### config.mk
export PLATFORM = asap7
export DESIGN_NAME = apb_timer_multi_flat
export DESIGN_NICKNAME = d
export VERILOG_FILES = /design/src/rtl/apb_timer_multi_if.sv /design/src/rtl/apb_timer_multi.sv /design/src/flat_wrapper.sv
export SDC_FILE = /design/constraint.sdc
export NUM_CORES = 1
export LEC_CHECK = 0
export ABC_AREA = 1
export ABC_CLOCK_PERIOD_IN_PS = 710
export BUFFER_PORTS_ARGS = -buffer_cell BUFx2_ASAP7_75t_R
export CORE_MARGIN = 2
export CORE_UTILIZATION = 30
export CORNER = TC
export CTS_CLUSTER_SIZE = 24
export DETAILED_ROUTE_END_ITERATION = 6
export MAX_ROUTING_LAYER = M5
export PLACE_DENSITY = 0.44
export SLEW_MARGIN = 30
export SYNTH_ARGS = -nofsm -noshare
export SYNTH_HDL_FRONTEND = slang
export SYNTH_SLANG_ARGS = --single-unit
### constraint.sdc
# times in ps, capacitances in fF
create_clock -name clk -period 710 [get_ports clk]
set_input_delay 35.5 -clock clk [delete_from_list [all_inputs] [get_ports clk]]
set_output_delay 35.5 -clock clk [all_outputs]
set_load 1 [all_outputs]
### src/rtl/apb_timer_multi_if.sv
// rtl/apb_timer_multi_if.sv - APB slave bus bundle for the multi-channel timer
interface apb_timer_multi_if #(
   parameter int ADDR_WIDTH = 6,
   parameter int TIMER_BITS = 16
);
   logic                  sel;
   logic                  enable;
   logic                  write;
   logic [ADDR_WIDTH-1:0] addr;
   logic [TIMER_BITS-1:0] wdata;
   logic [TIMER_BITS-1:0] rdata;
   logic                  ready;
   logic                  slverr;

   modport master (
      output sel, enable, write, addr, wdata,
      input  rdata, ready, slverr
   );

   modport slave (
      input  sel, enable, write, addr, wdata,
      output rdata, ready, slverr
   );
endinterface

### src/rtl/apb_timer_multi.sv
// rtl/apb_timer_multi.sv - NUM_CH goal-compare up-counters behind a one-wait-state APB slave
module apb_timer_multi #(
   parameter int NUM_CH     = 4,
   parameter int TIMER_BITS = 16,
   parameter int ADDR_WIDTH = 6,
   parameter int BASE_ADDR  = 0
) (
   input  logic              clk,
   input  logic              reset,
   apb_timer_multi_if.slave  bus,
   output logic [NUM_CH-1:0] irq
);

   typedef enum logic [1:0] {
      S_IDLE,
      S_SETUP,
      S_ACCESS,
      S_RESP
   } state_t;

   localparam logic [ADDR_WIDTH:0] LO_ADDR = (ADDR_WIDTH+1)'(BASE_ADDR);
   localparam logic [ADDR_WIDTH:0] HI_ADDR = (ADDR_WIDTH+1)'(BASE_ADDR + 4*NUM_CH);

   state_t                state_q, state_d;
   logic                  ready_q, ready_d;
   logic                  err_q, err_d;
   logic                  write_q, write_d;
   logic [ADDR_WIDTH-1:0] off_q, off_d;
   logic [TIMER_BITS-1:0] wdata_q, wdata_d;

   logic [NUM_CH-1:0]     en_q, en_d;
   logic [NUM_CH-1:0]     per_q, per_d;
   logic [NUM_CH-1:0]     ie_q, ie_d;
   logic [NUM_CH-1:0]     done_q, done_d;
   logic [TIMER_BITS-1:0] goal_q [NUM_CH];
   logic [TIMER_BITS-1:0] goal_d [NUM_CH];
   logic [TIMER_BITS-1:0] count_q [NUM_CH];
   logic [TIMER_BITS-1:0] count_d [NUM_CH];

   logic                  in_range;
   logic [ADDR_WIDTH-1:0] off_now;
   logic                  err_now;
   logic                  commit;
   logic [NUM_CH-1:0]     ch_hit;
   logic [TIMER_BITS-1:0] rd_val;

   // Decode of the live bus address, captured at the SETUP->ACCESS edge.
   always_comb begin
      in_range = ({1'b0, bus.addr} >= LO_ADDR) && ({1'b0, bus.addr} < HI_ADDR);
      off_now  = bus.addr - LO_ADDR[ADDR_WIDTH-1:0];
      err_now  = !in_range || (bus.write && (off_now[1:0] == 2'd2));
   end

   always_comb begin
      ch_hit = '0;
      for (int c = 0; c < NUM_CH; c++) begin
         ch_hit[c] = (32'(off_q >> 2) == 32'(c));
      end
   end

   assign commit = (state_q == S_ACCESS) && write_q && !err_q;

   always_comb begin
      state_d = state_q;
      ready_d = 1'b0;
      err_d   = err_q;
      write_d = write_q;
      off_d   = off_q;
      wdata_d = wdata_q;
      case (state_q)
         S_IDLE: begin
            if (bus.sel && !bus.enable) begin
               state_d = S_SETUP;
            end
         end
         S_SETUP: begin
            if (!bus.sel) begin
               state_d = S_IDLE;
            end else if (bus.enable) begin
               state_d = S_ACCESS;
               ready_d = 1'b1;
               err_d   = err_now;
               write_d = bus.write;
               off_d   = off_now;
               wdata_d = bus.wdata;
            end
         end
         S_ACCESS: begin
            state_d = S_RESP;
         end
         S_RESP: begin
            if (bus.sel && !bus.enable) begin
               state_d = S_SETUP;
            end else begin
               state_d = S_IDLE;
            end
         end
         default: begin
            state_d = S_IDLE;
         end
      endcase
   end

   // Per-channel counters. A CTRL write on the terminal-count edge takes
   // precedence over that edge's counter update; a hardware DONE set beats W1C.
   always_comb begin
      for (int c = 0; c < NUM_CH; c++) begin
         en_d[c]    = en_q[c];
         per_d[c]   = per_q[c];
         ie_d[c]    = ie_q[c];
         done_d[c]  = done_q[c];
         goal_d[c]  = goal_q[c];
         count_d[c] = count_q[c];

         if (commit && ch_hit[c] && (off_q[1:0] == 2'd3) && wdata_q[0]) begin
            done_d[c] = 1'b0;
         end
         if (commit && ch_hit[c] && (off_q[1:0] == 2'd1)) begin
            goal_d[c] = wdata_q;
         end

         if (commit && ch_hit[c] && (off_q[1:0] == 2'd0)) begin
            en_d[c]  = wdata_q[0];
            per_d[c] = wdata_q[1];
            ie_d[c]  = wdata_q[2];
            if (wdata_q[3]) begin
               count_d[c] = '0;
            end
         end else if (en_q[c]) begin
            if (count_q[c] == goal_q[c]) begin
               done_d[c] = 1'b1;
               if (per_q[c]) begin
                  count_d[c] = '0;
               end else begin
                  en_d[c] = 1'b0;
               end
            end else begin
               count_d[c] = count_q[c] + 1'b1;
            end
         end
      end
   end

   always_comb begin
      rd_val = '0;
      for (int c = 0; c < NUM_CH; c++) begin
         if (ch_hit[c]) begin
            case (off_q[1:0])
               2'd0:    rd_val = TIMER_BITS'({ie_q[c], per_q[c], en_q[c]});
               2'd1:    rd_val = goal_q[c];
               2'd2:    rd_val = count_q[c];
               default: rd_val = TIMER_BITS'({en_q[c], done_q[c]});
            endcase
         end
      end
   end

   assign bus.rdata  = (ready_q && !err_q && !write_q) ? rd_val : '0;
   assign bus.ready  = ready_q;
   assign bus.slverr = ready_q & err_q;
   assign irq        = done_q & ie_q;

   always_ff @(posedge clk) begin
      if (reset) begin
         state_q <= S_IDLE;
         ready_q <= 1'b0;
         err_q   <= 1'b0;
         write_q <= 1'b0;
         off_q   <= '0;
         wdata_q <= '0;
         en_q    <= '0;
         per_q   <= '0;
         ie_q    <= '0;
         done_q  <= '0;
         for (int c = 0; c < NUM_CH; c++) begin
            goal_q[c]  <= '0;
            count_q[c] <= '0;
         end
      end else begin
         state_q <= state_d;
         ready_q <= ready_d;
         err_q   <= err_d;
         write_q <= write_d;
         off_q   <= off_d;
         wdata_q <= wdata_d;
         en_q    <= en_d;
         per_q   <= per_d;
         ie_q    <= ie_d;
         done_q  <= done_d;
         for (int c = 0; c < NUM_CH; c++) begin
            goal_q[c]  <= goal_d[c];
            count_q[c] <= count_d[c];
         end
      end
   end

endmodule

### src/flat_wrapper.sv
// flat-port wrapper written by rule: the top's interface ports become plain ports
module apb_timer_multi_flat 
#(
   parameter int NUM_CH     = 4,
   parameter int TIMER_BITS = 16,
   parameter int ADDR_WIDTH = 6,
   parameter int BASE_ADDR  = 0
)
  (clk, reset, irq, bus_sel, bus_enable, bus_write, bus_addr, bus_wdata, bus_rdata, bus_ready, bus_slverr);
  apb_timer_multi_if #(.ADDR_WIDTH(ADDR_WIDTH), .TIMER_BITS(TIMER_BITS)) bus_i ();
  input  logic clk;
  input  logic reset;
  output logic [NUM_CH-1:0] irq;
  input wire logic [$bits(bus_i.sel)-1:0] bus_sel;
  input wire logic [$bits(bus_i.enable)-1:0] bus_enable;
  input wire logic [$bits(bus_i.write)-1:0] bus_write;
  input wire logic [$bits(bus_i.addr)-1:0] bus_addr;
  input wire logic [$bits(bus_i.wdata)-1:0] bus_wdata;
  output wire logic [$bits(bus_i.rdata)-1:0] bus_rdata;
  output wire logic [$bits(bus_i.ready)-1:0] bus_ready;
  output wire logic [$bits(bus_i.slverr)-1:0] bus_slverr;
  assign bus_i.sel = bus_sel;
  assign bus_i.enable = bus_enable;
  assign bus_i.write = bus_write;
  assign bus_i.addr = bus_addr;
  assign bus_i.wdata = bus_wdata;
  assign bus_rdata = bus_i.rdata;
  assign bus_ready = bus_i.ready;
  assign bus_slverr = bus_i.slverr;
  apb_timer_multi #(.NUM_CH(NUM_CH), .TIMER_BITS(TIMER_BITS), .ADDR_WIDTH(ADDR_WIDTH), .BASE_ADDR(BASE_ADDR)) u_core (.clk(clk), .reset(reset), .bus(bus_i), .irq(irq));
endmodule
Yosys cells after proc, flatten, opt, wreduce, memory -nomap -nowiden:

Memory sizes are Yosys's and may differ from the RTL's.
Cells that the tools add are included.

* multipliers: 0
* divide/modulo/power cells: 0
* shifts and indexed selects: 0
* eq/ne operators: 16
* multiplexer cells: 82
* reductions and logical operators: 37
* bitwise logic cells: 12
* add/sub/neg operators: 4
* order comparisons: 1

Operators with widths (count)
* $mux 16: 37
* $pmux 16 s3: 4
* $add 16x1->16 const B: 4
* $eq 16x16->1: 4
* $mux 1: 37
* $logic_not 32->1: 1
* $logic_and 1x1->1: 26
* $eq 2x2->1 const B: 5
* $eq 4x2->1 const B: 2
* $or 1x1->1: 8
* $pmux 2 s4: 1
* $lt 6x5->1 const B: 1
* $mux 2: 3
* $and 4x4->4: 1
* $eq 2x1->1 const B: 2
* $eq 4x1->1 const B: 1
* $logic_not 1->1: 4
* $logic_not 2->1: 2
* $ne 3x3->1 const B: 1
* $reduce_and 3->1: 1
* $reduce_or 3->1: 1
* $ne 2x1->1 const B: 1
* $not 1->1: 2
* $reduce_and 2->1: 1
* 2 further kinds: 2

* memory bits (writable): 128
* bits of input ports: 27
* output and inout bits: 22
* logic and storage cells: 170
* memories: 2
* memory bits (read-only): 0
* latch bits: 0
* bits in registers: 43

Memory list
* u_core.count_q: words 4, bits a word 16, rd ports 4, clocked after Yosys merged registers in 0, wr ports 4, line apb_timer_multi.sv:37 `logic [TIMER_BITS-1:0] count_q [NUM_CH];`
* u_core.goal_q: words 4, bits a word 16, rd ports 4, clocked after Yosys merged registers in 0, wr ports 4, line apb_timer_multi.sv:35 `logic [TIMER_BITS-1:0] goal_q [NUM_CH];`

Logic depth before layout (Yosys ltp):

Gate-level depths: netlist of the first run.

* depth in word-level cells: 10
* gate-level depth with buffers: 12
* depth with buffers taken out: 11

Least setup slack after synthesis of the first run:

Ideal clock, no wire load.

* path type: flip-flop to flip-flop
* from: mem u_core.count_q[3][10]
* to: mem u_core.count_q[3][8]
* period minus slack after synthesis: 302.6 ps
* slack: 407.4 ps
* required time: 688.4 ps
* stages on the path, launching flop included: 12
* arrival time: 281.0 ps
* path buffers: 2
* library setup time: 21.6 ps
* cell sequence: DFFHQNx1 -> XOR2x2 -> NOR2x1 -> NAND2x1 -> NOR2x1 -> NAND2x1 -> OAI21x1 -> BUFx6f -> INVx3 -> BUFx6f -> OAI21x1 -> AOI21x1

RTL lines (line)
* from (decl): apb_timer_multi.sv:37

Final worst setup path of the first run:

* from: reg u_core.off_q[1]
* to: out bus_rdata[1]

* cells in the longest elaborated chain, start to end: 7
* elaborated cells on any way between the ends: 12
* classes of those cells: eq/ne (2); mux (9); reduce/logical (1)

Ends and longest elaborated chain
* from (decl): line apb_timer_multi.sv:28 `logic [ADDR_WIDTH-1:0] off_q, off_d;`
* from (signal assigned): line apb_timer_multi.sv:169 `off_q <= '0;`
* from (signal assigned): line apb_timer_multi.sv:184 `off_q <= off_d;`
* $eq 2x2->1 (tied with other cells): line apb_timer_multi.sv:148 `case (off_q[1:0])`
* $pmux 16 s3: line apb_timer_multi.sv:148
* $mux 16 (3 in series): line apb_timer_multi.sv:147 `if (ch_hit[c]) begin`
* $mux 16 (*): line apb_timer_multi.sv:147
* $mux 16 (*): line apb_timer_multi.sv:158 `assign bus.rdata = (ready_q && !err_q && !write_q) ? rd_val : '0;`
* to (decl): line flat_wrapper.sv:19 `output wire logic [$bits(bus_i.rdata)-1:0] bus_rdata;`

Mark *: on every way between the ends. The rest lies on a longest branch, timed or not.

==> impl_metrics.env, run 1 <==
export IMPL_clock_tree_root_cell="BUFx8_ASAP7_75t_R"
export IMPL_timing_final_hold_violations=0
export IMPL_p_leak_nw=198.4
export IMPL_compound_cell_area_share_of_the_yosys_netlist=0.2740
export IMPL_worst_r2r_startpoint="u_core.off_q[1]$_SDFFE_PP0P_"
export IMPL_fin_setup_tns_ps=0
export IMPL_overall_power_w=0.0006913
export IMPL_vdd_ir_drop_max_v=0.001601
export IMPL_synthesis_nets=1474
export IMPL_timing_slew_headroom=0.3427
export IMPL_crit_slowest_cell="DFFHQNx1_ASAP7_75t_R"
export IMPL_largest_delay_contributor_family_on_the_critical_path="buffers and inverters"
export IMPL_boundaryPins=49
export IMPL_critical_path_arrival_ps=498
export IMPL_antenna_cells=0
export IMPL_tritoncts="built"
export IMPL_die_height_um=28.56
export IMPL_start_util=0.3045
export IMPL_drt_pre_antenna_iters=3
export IMPL_synth_async_reset_ratio=0
export IMPL_gp_routability_congestion=0.6085
export IMPL_yosysSeqAreaShare=0.2755
export IMPL_terminating_pin_of_the_worst_hold_path="u_core.count_q[0][4]$_SDFFE_PP0P_"
export IMPL_syn_instance_count=1447
export IMPL_postSynthRegisterBits=171
export IMPL_reg2reg_depth=5
export IMPL_fin_worst_skew_ps=11.51
export IMPL_most_frequent_cell_on_the_critical_path="AOI21x1_ASAP7_75t_R"
export IMPL_avg_wl_per_cell_um=2.900
export IMPL_cts_htree_levels=4
export IMPL_grt_max_degree=71
export IMPL_setup_viol=0
export IMPL_wl_m3_mm=2.387
export IMPL_final_core_utilization=0.3339
export IMPL_num_vias=12580
export IMPL_cts_inserted_buffers=17
export IMPL_drt_first_iter_violations=183
export IMPL_post_dp_hpwl_mm=3.546
export IMPL_final_antenna_net_count=0
export IMPL_grt_overflow=0
export IMPL_synth_adder_area_share=0
export IMPL_critical_path_startpoint_type="register"
export IMPL_drv_max_cap_violation_count=0
export IMPL_chipWidth_um=28.56
export IMPL_worst_slack_ps=177.0
export IMPL_max_stage_delay_ps=86
export IMPL_totalWireLength_mm=4.948
export IMPL_worst_hold_path_type="in -> reg"
export IMPL_ctsResizeCount=0
export IMPL_yosys_warnings=1
export IMPL_dieArea_sq_um=815.9
export IMPL_critical_path_peak_fanout=50
export IMPL_outcome="completed"
export IMPL_tmin_final_ps=533.0
export IMPL_timing_critical_path_cells="INVx1 -> NOR2x1 -> BUFx3 -> AO22x1 -> OA21x2 -> AOI21x1 -> AOI21x1 -> BUFx2"
export IMPL_route_m4_wl_um=215
export IMPL_clock_fmax_mhz=1876
export IMPL_core_area_sq_um=594.4
export IMPL_worst_hold_startpoint="reset"
export IMPL_end_kind="output pin"
export IMPL_reg2reg_slack_ps=258
export IMPL_drt_m2_wl_mm=2.280
export IMPL_post_place_worst_slack_ps=205.1
export IMPL_post_synth_and_or_nand_nor_area_fraction=0.2545
export IMPL_most_frequent_standard_cell_in_the_layout_excluding_fill_and_tap_cells="NAND2x1_ASAP7_75t_R"
export IMPL_data_required_time_of_the_critical_path_ps=675
export IMPL_post_synth_xor_area_fraction=0.1134
export IMPL_worst_skew_pair_late_latency_ps=87
export IMPL_synth_lib_cells_used_distinct=37
export IMPL_clock_path_buffers=2
export IMPL_layout_filler_cell_count=2854
export IMPL_final_min_period_over_clock_period=0.7508
export IMPL_synth_ff_type="DFFHQNx1_ASAP7_75t_R"
export IMPL_fraction_of_layout_cells_with_a_size_suffix_above_1=0.3159
export IMPL_synth_cell_area_sq_um=181.0
export IMPL_mostFrequentLayoutCells="NAND2x1_ASAP7_75t_R, INVx1_ASAP7_75t_R, DFFHQNx1_ASAP7_75t_R, NOR2x1_ASAP7_75t_R"
export IMPL_grt_pass1_wl_mm=7.183
export IMPL_worst_path_buf_inv=3
export IMPL_rsz0062_at_grt="no"
export IMPL_endpoint_of_the_most_critical_register_to_register_path="u_core.goal_q[2][3]$_SDFFE_PP0P_"
export IMPL_vias_per_cell=7.375
export IMPL_clkSlewWorstSetupHoldPaths_ps=14
export IMPL_fp_row_count=90
export IMPL_final_stage_net_count=1540
export IMPL_power_density_nw_per_um2=3483
export IMPL_grt_pass1_vias=11260
export IMPL_number_of_pins_exceeding_their_max_slew_limit_in_the_final_report=0
export IMPL_postSynthAreaPerCell_sq_um=0.1251
export IMPL_placement_io_buffers=48
export IMPL_numClockSinks=171
export IMPL_grt_util_all_layers=0.09485
export IMPL_area_growth_syn_to_layout_pct=9.649
export IMPL_critPathKind="reg -> out"
export IMPL_whs_path_depth=3
export IMPL_least_margin_pin_slew_ps=210.3
export IMPL_post_route_drc_count=0
export IMPL_synth_comb_area_leader="compound AO/OA/AOI/OAI gates"
-- through the flow --
stage	area [sq um]	hold WS [ps]	cells
global placement	184.1	58.36	1608
global route	198.5	0.1489	1706
CTS	196.6	0.08237	1693
floorplan	181.0	46.34	1447
finish	198.5	5.435	1706
detailed placement	184.8	58.37	1613
-- what timing repair did --
action	CTS	global route
hold buffers	48	4
setup buffers	0	0
endpoints found under the hold margin	38	4
-- worst max path at each step --
stage               cells after the start  slack [ps]                          startpoint                            endpoint
floorplan                              11         407  u_core.count_q[3][10]$_SDFFE_PP0P_   u_core.count_q[3][8]$_SDFFE_PP0P_
global placement                        7         209        u_core.off_q[4]$_SDFFE_PP0P_  u_core.count_q[0][15]$_SDFFE_PP0P_
detailed placement                      7         205        u_core.off_q[4]$_SDFFE_PP0P_   u_core.count_q[0][0]$_SDFFE_PP0P_
CTS                                     8         163        u_core.off_q[1]$_SDFFE_PP0P_                        bus_rdata[1]
global route                            8         151        u_core.off_q[1]$_SDFFE_PP0P_                        bus_rdata[1]
finish                                  8         177        u_core.off_q[1]$_SDFFE_PP0P_                        bus_rdata[1]
-- worst min-delay path, cell delays in order --
cell and delay, ps:
BUFx2_ASAP7_75t_R 14, BUFx3_ASAP7_75t_R 32, AOI21x1_ASAP7_75t_R 15
-- cells by family after synthesis --
| logic type | count (synthesis) |
|---|---|
| AO/OA/AOI/OAI | 427 |
| XOR/XNOR | 128 |
| buffers and inverters | 262 |
| flip-flops | 171 |
| AND/OR/NAND/NOR | 459 |
-- report_power, final --
part	leakage (nW)	internal, W	switching, W
Clock	12.9	0.000240	0.000132
Combinational	148	0.0000117	0.0000176
Sequential	37.4	0.000289	0.00000106
Total	198	0.000541	0.000150
-- state kept, by name, indices dropped and copies added, names as in the netlist --
signal            cells
u_core.bus.ready      1
u_core.count_q       64
u_core.done_q         4
u_core.en_q           4
u_core.err_q          1
u_core.goal_q        64
u_core.ie_q           4
u_core.off_q          6
u_core.per_q          4
u_core.state_q        2
u_core.wdata_q       16
u_core.write_q        1
-- per-layer routing --
metal,global-route usage,share of wire,vias up
M5,0.01433,0.013,0
M1,-,-,4897
M6,-,0,0
M3,0.1433,0.48,358
M4,0.01615,0.043,43
M7,-,0,-
M2,0.1798,0.46,7283
-- final cells by class --
class	count	area [sq um]	share of cell area
inverters	186	8.384	0.04224
repair buffers	123	10.48	0.05281
clock buffers	29	7.990	0.04025
multi-input cells	1014	116.2	0.5854
flip-flops and latches	171	49.86	0.2512
clock inverters	3	0.3208	0.001616
well taps	180	5.249	0.02644
-- synth_stat cells (4+ instances only) --
cell                  instances  area [sq um]
AOI22x1_ASAP7_75t_R          28         4.082
AOI21x1_ASAP7_75t_R         103         12.01
AND4x1_ASAP7_75t_R            5        0.5103
NOR2x2_ASAP7_75t_R            4        0.5832
DFFHQNx1_ASAP7_75t_R        171         49.86
AO22x1_ASAP7_75t_R           56         7.348
NAND2x2_ASAP7_75t_R           7         1.021
OA21x2_ASAP7_75t_R           94         9.594
OAI21x1_ASAP7_75t_R          60         6.998
AO21x1_ASAP7_75t_R           26         2.274
XOR2x2_ASAP7_75t_R           81         12.99
XNOR2x2_ASAP7_75t_R          47         7.538
OR3x1_ASAP7_75t_R            10        0.8748
NAND2x1_ASAP7_75t_R         176         15.40
NOR2x1_ASAP7_75t_R          150         13.12
OA211x2_ASAP7_75t_R          51         5.949
INVx1_ASAP7_75t_R           176         7.698
BUFx3_ASAP7_75t_R            12         1.050
AND3x1_ASAP7_75t_R           15         1.312
OA22x2_ASAP7_75t_R            5        0.7290
BUFx6f_ASAP7_75t_R           10         1.458
NAND3x1_ASAP7_75t_R          55         8.821
BUFx2_ASAP7_75t_R            50         3.645
AND2x2_ASAP7_75t_R           23         2.012
NOR3x1_ASAP7_75t_R            9         1.443
INVx2_ASAP7_75t_R             7        0.4082
Power figures use the tool's default switching activity.
==> inputs of run 2 (changes only) <==
Settings changed: ABC_CLOCK_PERIOD_IN_PS 710 to 460, PLACE_DENSITY 0.44 to 0.45.
Clock period 710 ps to 460 ps, I/O delays scaled along.
==> run 2 against run 1 <==
Net effect:
- sequential share of layout area fell by 0.21 points
- sequential cell count stayed put
- via count about the same
- critical path type unchanged
==> impl_metrics.env, run 2 (synthesized netlist as in run 1, its figures left out) <==
export IMPL_final_antenna_net_count=0
export IMPL_setup_viol=0
export IMPL_biggestRegsByFlops="u_core.count_q: 64 flops, u_core.goal_q: 64 flops, u_core.wdata_q: 16 flops"
export IMPL_grt_pass1_vias=11340
export IMPL_critical_path_peak_fanout=13
export IMPL_numClockSinks=171
export IMPL_whs_path_depth=4
export IMPL_cts_inserted_buffers=17
export IMPL_rsz0062_at_grt="no"
export IMPL_route_m4_wl_um=238
export IMPL_final_min_period_over_clock_period=0.9378
export IMPL_mostFrequentLayoutCells="NAND2x1_ASAP7_75t_R, INVx1_ASAP7_75t_R, DFFHQNx1_ASAP7_75t_R, NOR2x1_ASAP7_75t_R, BUFx2_ASAP7_75t_R"
export IMPL_worst_slack_ps=28.63
export IMPL_crit_slowest_cell="DFFHQNx1_ASAP7_75t_R"
export IMPL_vias_per_cell=7.238
export IMPL_drt_first_iter_violations=199
export IMPL_timing_critical_path_cells="BUFx3 -> NOR2x1 -> BUFx3 -> INVx1 -> OA22x2 -> NAND2x1 -> AOI211x1 -> AOI21x1 -> BUFx2"
export IMPL_placement_io_buffers=48
export IMPL_drv_max_cap_violation_count=0
export IMPL_least_margin_pin_slew_ps=210.4
export IMPL_wl_m3_mm=2.351
export IMPL_power_density_nw_per_um2=5133
export IMPL_timing_slew_headroom=0.3427
export IMPL_final_core_utilization=0.3367
export IMPL_number_of_pins_exceeding_their_max_slew_limit_in_the_final_report=0
export IMPL_detailed_place_area_sq_um=187.0
export IMPL_post_place_worst_slack_ps=93.44
export IMPL_data_required_time_of_the_critical_path_ps=437
export IMPL_reg2reg_slack_ps=83
export IMPL_worst_r2r_startpoint="u_core.off_q[5]$_SDFFE_PP0P_"
export IMPL_critical_path_arrival_ps=408
export IMPL_grt_pass1_wl_mm=7.105
export IMPL_post_route_drc_count=0
export IMPL_dieArea_sq_um=815.9
export IMPL_fin_cells=1739
export IMPL_avg_wl_per_cell_um=2.815
export IMPL_gr_usage_m4=0.01797
export IMPL_vdd_ir_drop_max_v=0.002768
export IMPL_fraction_of_layout_cells_with_a_size_suffix_above_1=0.3303
export IMPL_worst_hold_startpoint="reset"
export IMPL_post_dp_hpwl_mm=3.649
export IMPL_start_util=0.3045
export IMPL_largest_delay_contributor_family_on_the_critical_path="buffers and inverters"
export IMPL_grt_max_degree=36
export IMPL_gp_routability_congestion=0.6387
export IMPL_chipWidth_um=28.56
export IMPL_max_stage_delay_ps=54
export IMPL_p_leak_nw=201.0
export IMPL_fin_worst_skew_ps=9.367
export IMPL_global_route_peak_usage_layer="M2"
export IMPL_totalWireLength_mm=4.896
export IMPL_num_vias=12590
export IMPL_reg2reg_depth=6
export IMPL_grt_overflow=0
export IMPL_global_route_usage_m2=0.1749
export IMPL_drt_pre_antenna_iters=4
export IMPL_fp_row_count=90
export IMPL_worst_skew_pair_late_latency_ps=86
export IMPL_fin_setup_tns_ps=0
export IMPL_end_kind="output pin"
export IMPL_die_height_um=28.56
export IMPL_cts_htree_levels=4
export IMPL_clock_path_buffers=2
export IMPL_clock_tree_root_cell="BUFx8_ASAP7_75t_R"
export IMPL_seq_area_sq_um=49.86
export IMPL_area_growth_syn_to_layout_pct=10.57
export IMPL_timing_final_hold_violations=0
export IMPL_worst_hold_path_type="in -> reg"
export IMPL_core_area_sq_um=594.4
export IMPL_tritoncts="built"
export IMPL_antenna_cells=0
export IMPL_most_frequent_cell_on_the_critical_path="BUFx3_ASAP7_75t_R"
export IMPL_place_detailed_instances=1632
export IMPL_boundaryPins=49
export IMPL_layout_filler_cell_count=2863
export IMPL_grt_util_m3=0.1423
export IMPL_most_frequent_standard_cell_in_the_layout_excluding_fill_and_tap_cells="NAND2x1_ASAP7_75t_R"
export IMPL_terminating_pin_of_the_worst_hold_path="u_core.count_q[0][3]$_SDFFE_PP0P_"
export IMPL_critPathKind="reg -> out"
export IMPL_postLayoutCellArea_sq_um=200.2
export IMPL_endpoint_of_the_most_critical_register_to_register_path="u_core.goal_q[2][14]$_SDFFE_PP0P_"
export IMPL_clkSlewWorstSetupHoldPaths_ps=14
export IMPL_worst_path_buf_inv=4
export IMPL_outcome="completed"
export IMPL_drt_m2_wl_mm=2.242
export IMPL_ctsResizeCount=0
export IMPL_multiInputGateArea_sq_um=116.2
export IMPL_grt_util_all_layers=0.09358
export IMPL_clock_fmax_mhz=2318
export IMPL_tmin_final_ps=431.4
export IMPL_critical_path_startpoint_type="register"
export IMPL_final_stage_net_count=1574
-- run 2: cell types whose count changed in the layout (fill, tap and decap cells not counted) --
| cell | delta |
|---|---|
| BUFx6f_ASAP7_75t_R | -4 |
| BUFx2_ASAP7_75t_R | +20 |
| BUFx24_ASAP7_75t_R | -2 |
| INVx6_ASAP7_75t_R | +3 |
| BUFx10_ASAP7_75t_R | -1 |
| BUFx4f_ASAP7_75t_R | +1 |
| BUFx3_ASAP7_75t_R | +14 |
| INVx5_ASAP7_75t_R | +1 |
| INVx3_ASAP7_75t_R | +1 |
-- run 2: metal layers --
metal  vias to the layer above  part of all wire
M3                         393              0.48
M6                           0                 0
M4                          55             0.049
M7                           -                 0
M2                        7175              0.46
M5                           0             0.013
M1                        4964                 -
-- run 2: metrics by stage --
step	hold slack, ps	total power [W]
floorplan	33.84	0.0004875
global placement	43.14	0.0004974
detailed placement	42.63	0.0004987
CTS	0.9222	0.001034
global route	2.676	0.001048
finish	3.793	0.001027
-- run 2: worst max-delay path by stage --
stage	from	end	slack [ps]	cells after the start
3_5_place_dp	u_core.off_q[5]$_SDFFE_PP0P_	u_core.goal_q[2][12]$_SDFFE_PP0P_	93	6
5_1_grt	u_core.off_q[0]$_SDFFE_PP0P_	bus_rdata[2]	9	9
4_1_cts	u_core.off_q[1]$_SDFFE_PP0P_	bus_rdata[2]	18	9
6_report	u_core.off_q[0]$_SDFFE_PP0P_	bus_rdata[2]	29	9
2_1_floorplan	u_core.count_q[3][10]$_SDFFE_PP0P_	u_core.count_q[3][8]$_SDFFE_PP0P_	157	11
3_3_place_gp	u_core.off_q[5]$_SDFFE_PP0P_	u_core.goal_q[2][15]$_SDFFE_PP0P_	97	6
-- run 2: repair_timing --
action,4_1_cts,5_1_grt
endpoints found under the setup margin,0,0
hold buffers,76,0
setup buffers,0,0
endpoints found under the hold margin,36,0
-- run 2: power breakdown --
part / internal (W) / leakage (nW) / switching (W)
Clock: 0.000321 / 11.6 / 0.000212
Sequential: 0.000445 / 37.4 / 0.00000129
Combinational: 0.0000197 / 152 / 0.0000279
-- run 2: final cells by class --
| class | instances | share of cell area |
|---|---|---|
| timing repair buffer | 157 | 0.06432 |
| sequential | 171 | 0.2491 |
| clock buffer | 23 | 0.03365 |
| inverter | 186 | 0.04189 |
| tap | 180 | 0.02622 |
| multi-input combinational | 1014 | 0.5806 |
| clock inverter | 8 | 0.004225 |
-- run 2: tightest hold or removal path, stage by stage --
cell	delay (ps)
BUFx2_ASAP7_75t_R	14
BUFx3_ASAP7_75t_R	21
BUFx6f_ASAP7_75t_R	27
AOI21x1_ASAP7_75t_R	15
==> inputs of run 3 (changes only) <==
Settings changed: MAX_ROUTING_LAYER M5 to unset.
==> run 3 against run 2 <==
Net effect:
- sequential cell count unchanged
- cell count grew 0.17%
- total power down 2.5%
- register-to-register slack improved by 3 ps
- worst hold slack improved by 9.4 ps
- non-clock buffer count rose by 2
- clock power decreased by 4.9%
- combinational power rose by 3%
- final area up 0.37%
==> impl_metrics.env, run 3 (synthesized netlist as in run 1, its figures left out) <==
export IMPL_outcome="completed"
export IMPL_number_of_pins_exceeding_their_max_slew_limit_in_the_final_report=0
export IMPL_clock_path_buffers=2
export IMPL_layout_filler_cell_count=2832
export IMPL_data_required_time_of_the_critical_path_ps=437
export IMPL_cts_inserted_buffers=17
export IMPL_post_route_drc_count=0
export IMPL_end_kind="output pin"
export IMPL_grt_pass1_wl_mm=7.104
export IMPL_place_detailed_instances=1633
export IMPL_grt_max_degree=34
export IMPL_worst_hold_path_type="in -> reg"
export IMPL_switchingPower_w=0.0002482
export IMPL_fp_row_count=90
export IMPL_worstSetupStartpoint="u_core.off_q[0]$_SDFFE_PP0P_"
export IMPL_power_combinational_fraction=0.049
export IMPL_antenna_cells=0
export IMPL_start_util=0.3045
export IMPL_clock_tree_root_cell="BUFx8_ASAP7_75t_R"
export IMPL_boundaryPins=49
export IMPL_gp_routability_congestion=0.5749
export IMPL_timing_slew_headroom=0.3817
export IMPL_worst_hold_startpoint="bus_sel"
export IMPL_final_min_period_over_clock_period=0.9431
export IMPL_num_vias=12640
export IMPL_grt_overflow=0
export IMPL_post_place_worst_slack_ps=94.14
export IMPL_worst_skew_pair_late_latency_ps=84
export IMPL_grt_pass1_vias=11250
export IMPL_fin_setup_tns_ps=0
export IMPL_final_core_utilization=0.3380
export IMPL_tritoncts="built"
export IMPL_power_report_internal_total_w=0.0007536
export IMPL_drt_first_iter_violations=192
export IMPL_totalWireLength_mm=4.905
export IMPL_dieArea_sq_um=815.9
export IMPL_final_stage_net_count=1576
export IMPL_most_frequent_standard_cell_in_the_layout_excluding_fill_and_tap_cells="NAND2x1_ASAP7_75t_R"
export IMPL_p_sw_frac=0.2477
export IMPL_critical_path_arrival_ps=411
export IMPL_pwr_share_seq=0.446
export IMPL_critical_path_startpoint_type="register"
export IMPL_fin_worst_skew_ps=7.133
export IMPL_drt_pre_antenna_iters=4
export IMPL_rsz0062_at_grt="no"
export IMPL_core_area_sq_um=594.4
export IMPL_die_height_um=28.56
export IMPL_power_share_clock=0.506
export IMPL_least_margin_pin_slew_ps=197.9
export IMPL_p_leak_nw=201.2
export IMPL_vias_per_cell=7.258
export IMPL_clock_fmax_mhz=2305
export IMPL_clkSlewWorstSetupHoldPaths_ps=15
export IMPL_area_growth_syn_to_layout_pct=10.98
export IMPL_wl_m3_mm=2.339
export IMPL_drt_m2_wl_mm=2.210
export IMPL_grt_util_all_layers=0.07214
export IMPL_timing_final_hold_violations=0
export IMPL_holdWs_ps=13.24
export IMPL_route_m4_wl_um=299
export IMPL_worst_r2r_startpoint="u_core.off_q[5]$_SDFFE_PP0P_"
export IMPL_seq_area_sq_um=49.86
export IMPL_critical_path_peak_fanout=13
export IMPL_tmin_final_ps=433.8
export IMPL_vdd_ir_drop_max_v=0.002632
export IMPL_setup_viol=0
export IMPL_fin_cells=1742
export IMPL_numClockSinks=171
export IMPL_power_density_nw_per_um2=4988
export IMPL_final_antenna_net_count=0
export IMPL_critPathKind="reg -> out"
export IMPL_drv_max_cap_violation_count=0
export IMPL_worst_slack_ps=26.18
export IMPL_fraction_of_layout_cells_with_a_size_suffix_above_1=0.3316
export IMPL_placement_io_buffers=48
export IMPL_cts_htree_levels=4
export IMPL_avg_wl_per_cell_um=2.816
export IMPL_post_dp_hpwl_mm=3.643
export IMPL_chipWidth_um=28.56
export IMPL_multiInputGateArea_sq_um=116.2
export IMPL_mostFrequentLayoutCells="NAND2x1_ASAP7_75t_R, INVx1_ASAP7_75t_R, DFFHQNx1_ASAP7_75t_R, NOR2x1_ASAP7_75t_R, BUFx2_ASAP7_75t_R"
export IMPL_biggestRegsByFlops="u_core.count_q: 64 flops, u_core.goal_q: 64 flops, u_core.wdata_q: 16 flops"
==> run 3: path summary, 6_finish.rpt <==
path / to / cells past startpoint / slack (ps)
max: bus_rdata[2] / 9 / 26
min: u_core.state_q[0]$_SDFFE_PP0P_ / 6 / 13
max reg2reg: u_core.goal_q[2][11]$_SDFFE_PP0P_ / 6 / 86
min reg2reg: u_core.ie_q[3]$_SDFFE_PP0P_ / 1 / 60
==> run 3: area by class of cell <==
cell class,count,area share
inverter,186,0.04173
timing repair buffer,159,0.06691
tap,180,0.02613
clock buffer,19,0.02917
sequential,171,0.2482
clock inverter,13,0.009435
multi-input combinational,1014,0.5784
==> run 3: what timing repair did <==
action / in CTS / in global routing
setup endpoints to repair: 0 / 0
hold buffers: 77 / 0
setup buffers: 0 / 0
endpoints found under the hold margin: 30 / 0
resized for setup: 0 / 0
==> run 3: power groups by stage <==
stage | Sequential (W) | Clock, W | Combinational, W
final | 0.000446 | 0.000507 | 0.0000490
after global routing | 0.000445 | 0.000528 | 0.0000512
after CTS | 0.000446 | 0.000514 | 0.0000491
after detailed placement | 0.000460 | 0 | 0.0000403
after global placement | 0.000460 | 0 | 0.0000377
after floorplan | 0.000459 | 0 | 0.0000280
==> run 3: critical path: stages (launching register included) <==
cell,delay [ps]
DFFHQNx1_ASAP7_75t_R,54
BUFx3_ASAP7_75t_R,31
NOR2x1_ASAP7_75t_R,55
BUFx3_ASAP7_75t_R,47
INVx1_ASAP7_75t_R,27
OA22x2_ASAP7_75t_R,31
NAND2x1_ASAP7_75t_R,12
AOI211x1_ASAP7_75t_R,23
AOI21x1_ASAP7_75t_R,21
BUFx2_ASAP7_75t_R,23
==> run 3: per-layer routing <==
layer | up-vias | GRT usage | part of all wire
M4 | 39 | 0.02236 | 0.061
M3 | 399 | 0.1395 | 0.48
M1 | 4969 | - | -
M6 | 0 | 0 | 0
M2 | 7237 | 0.1764 | 0.45
M5 | 0 | 0.01197 | 0.011
M7 | - | 0 | 0
==> run 3: stage by stage <==
stage                     cell area (sq um)  total power [W]
after floorplan                       181.0        0.0004875
after global placement                186.1        0.0004974
after detailed placement              187.5        0.0005000
after CTS                             200.9         0.001009
after global routing                  200.9         0.001025
final                                 200.9         0.001002
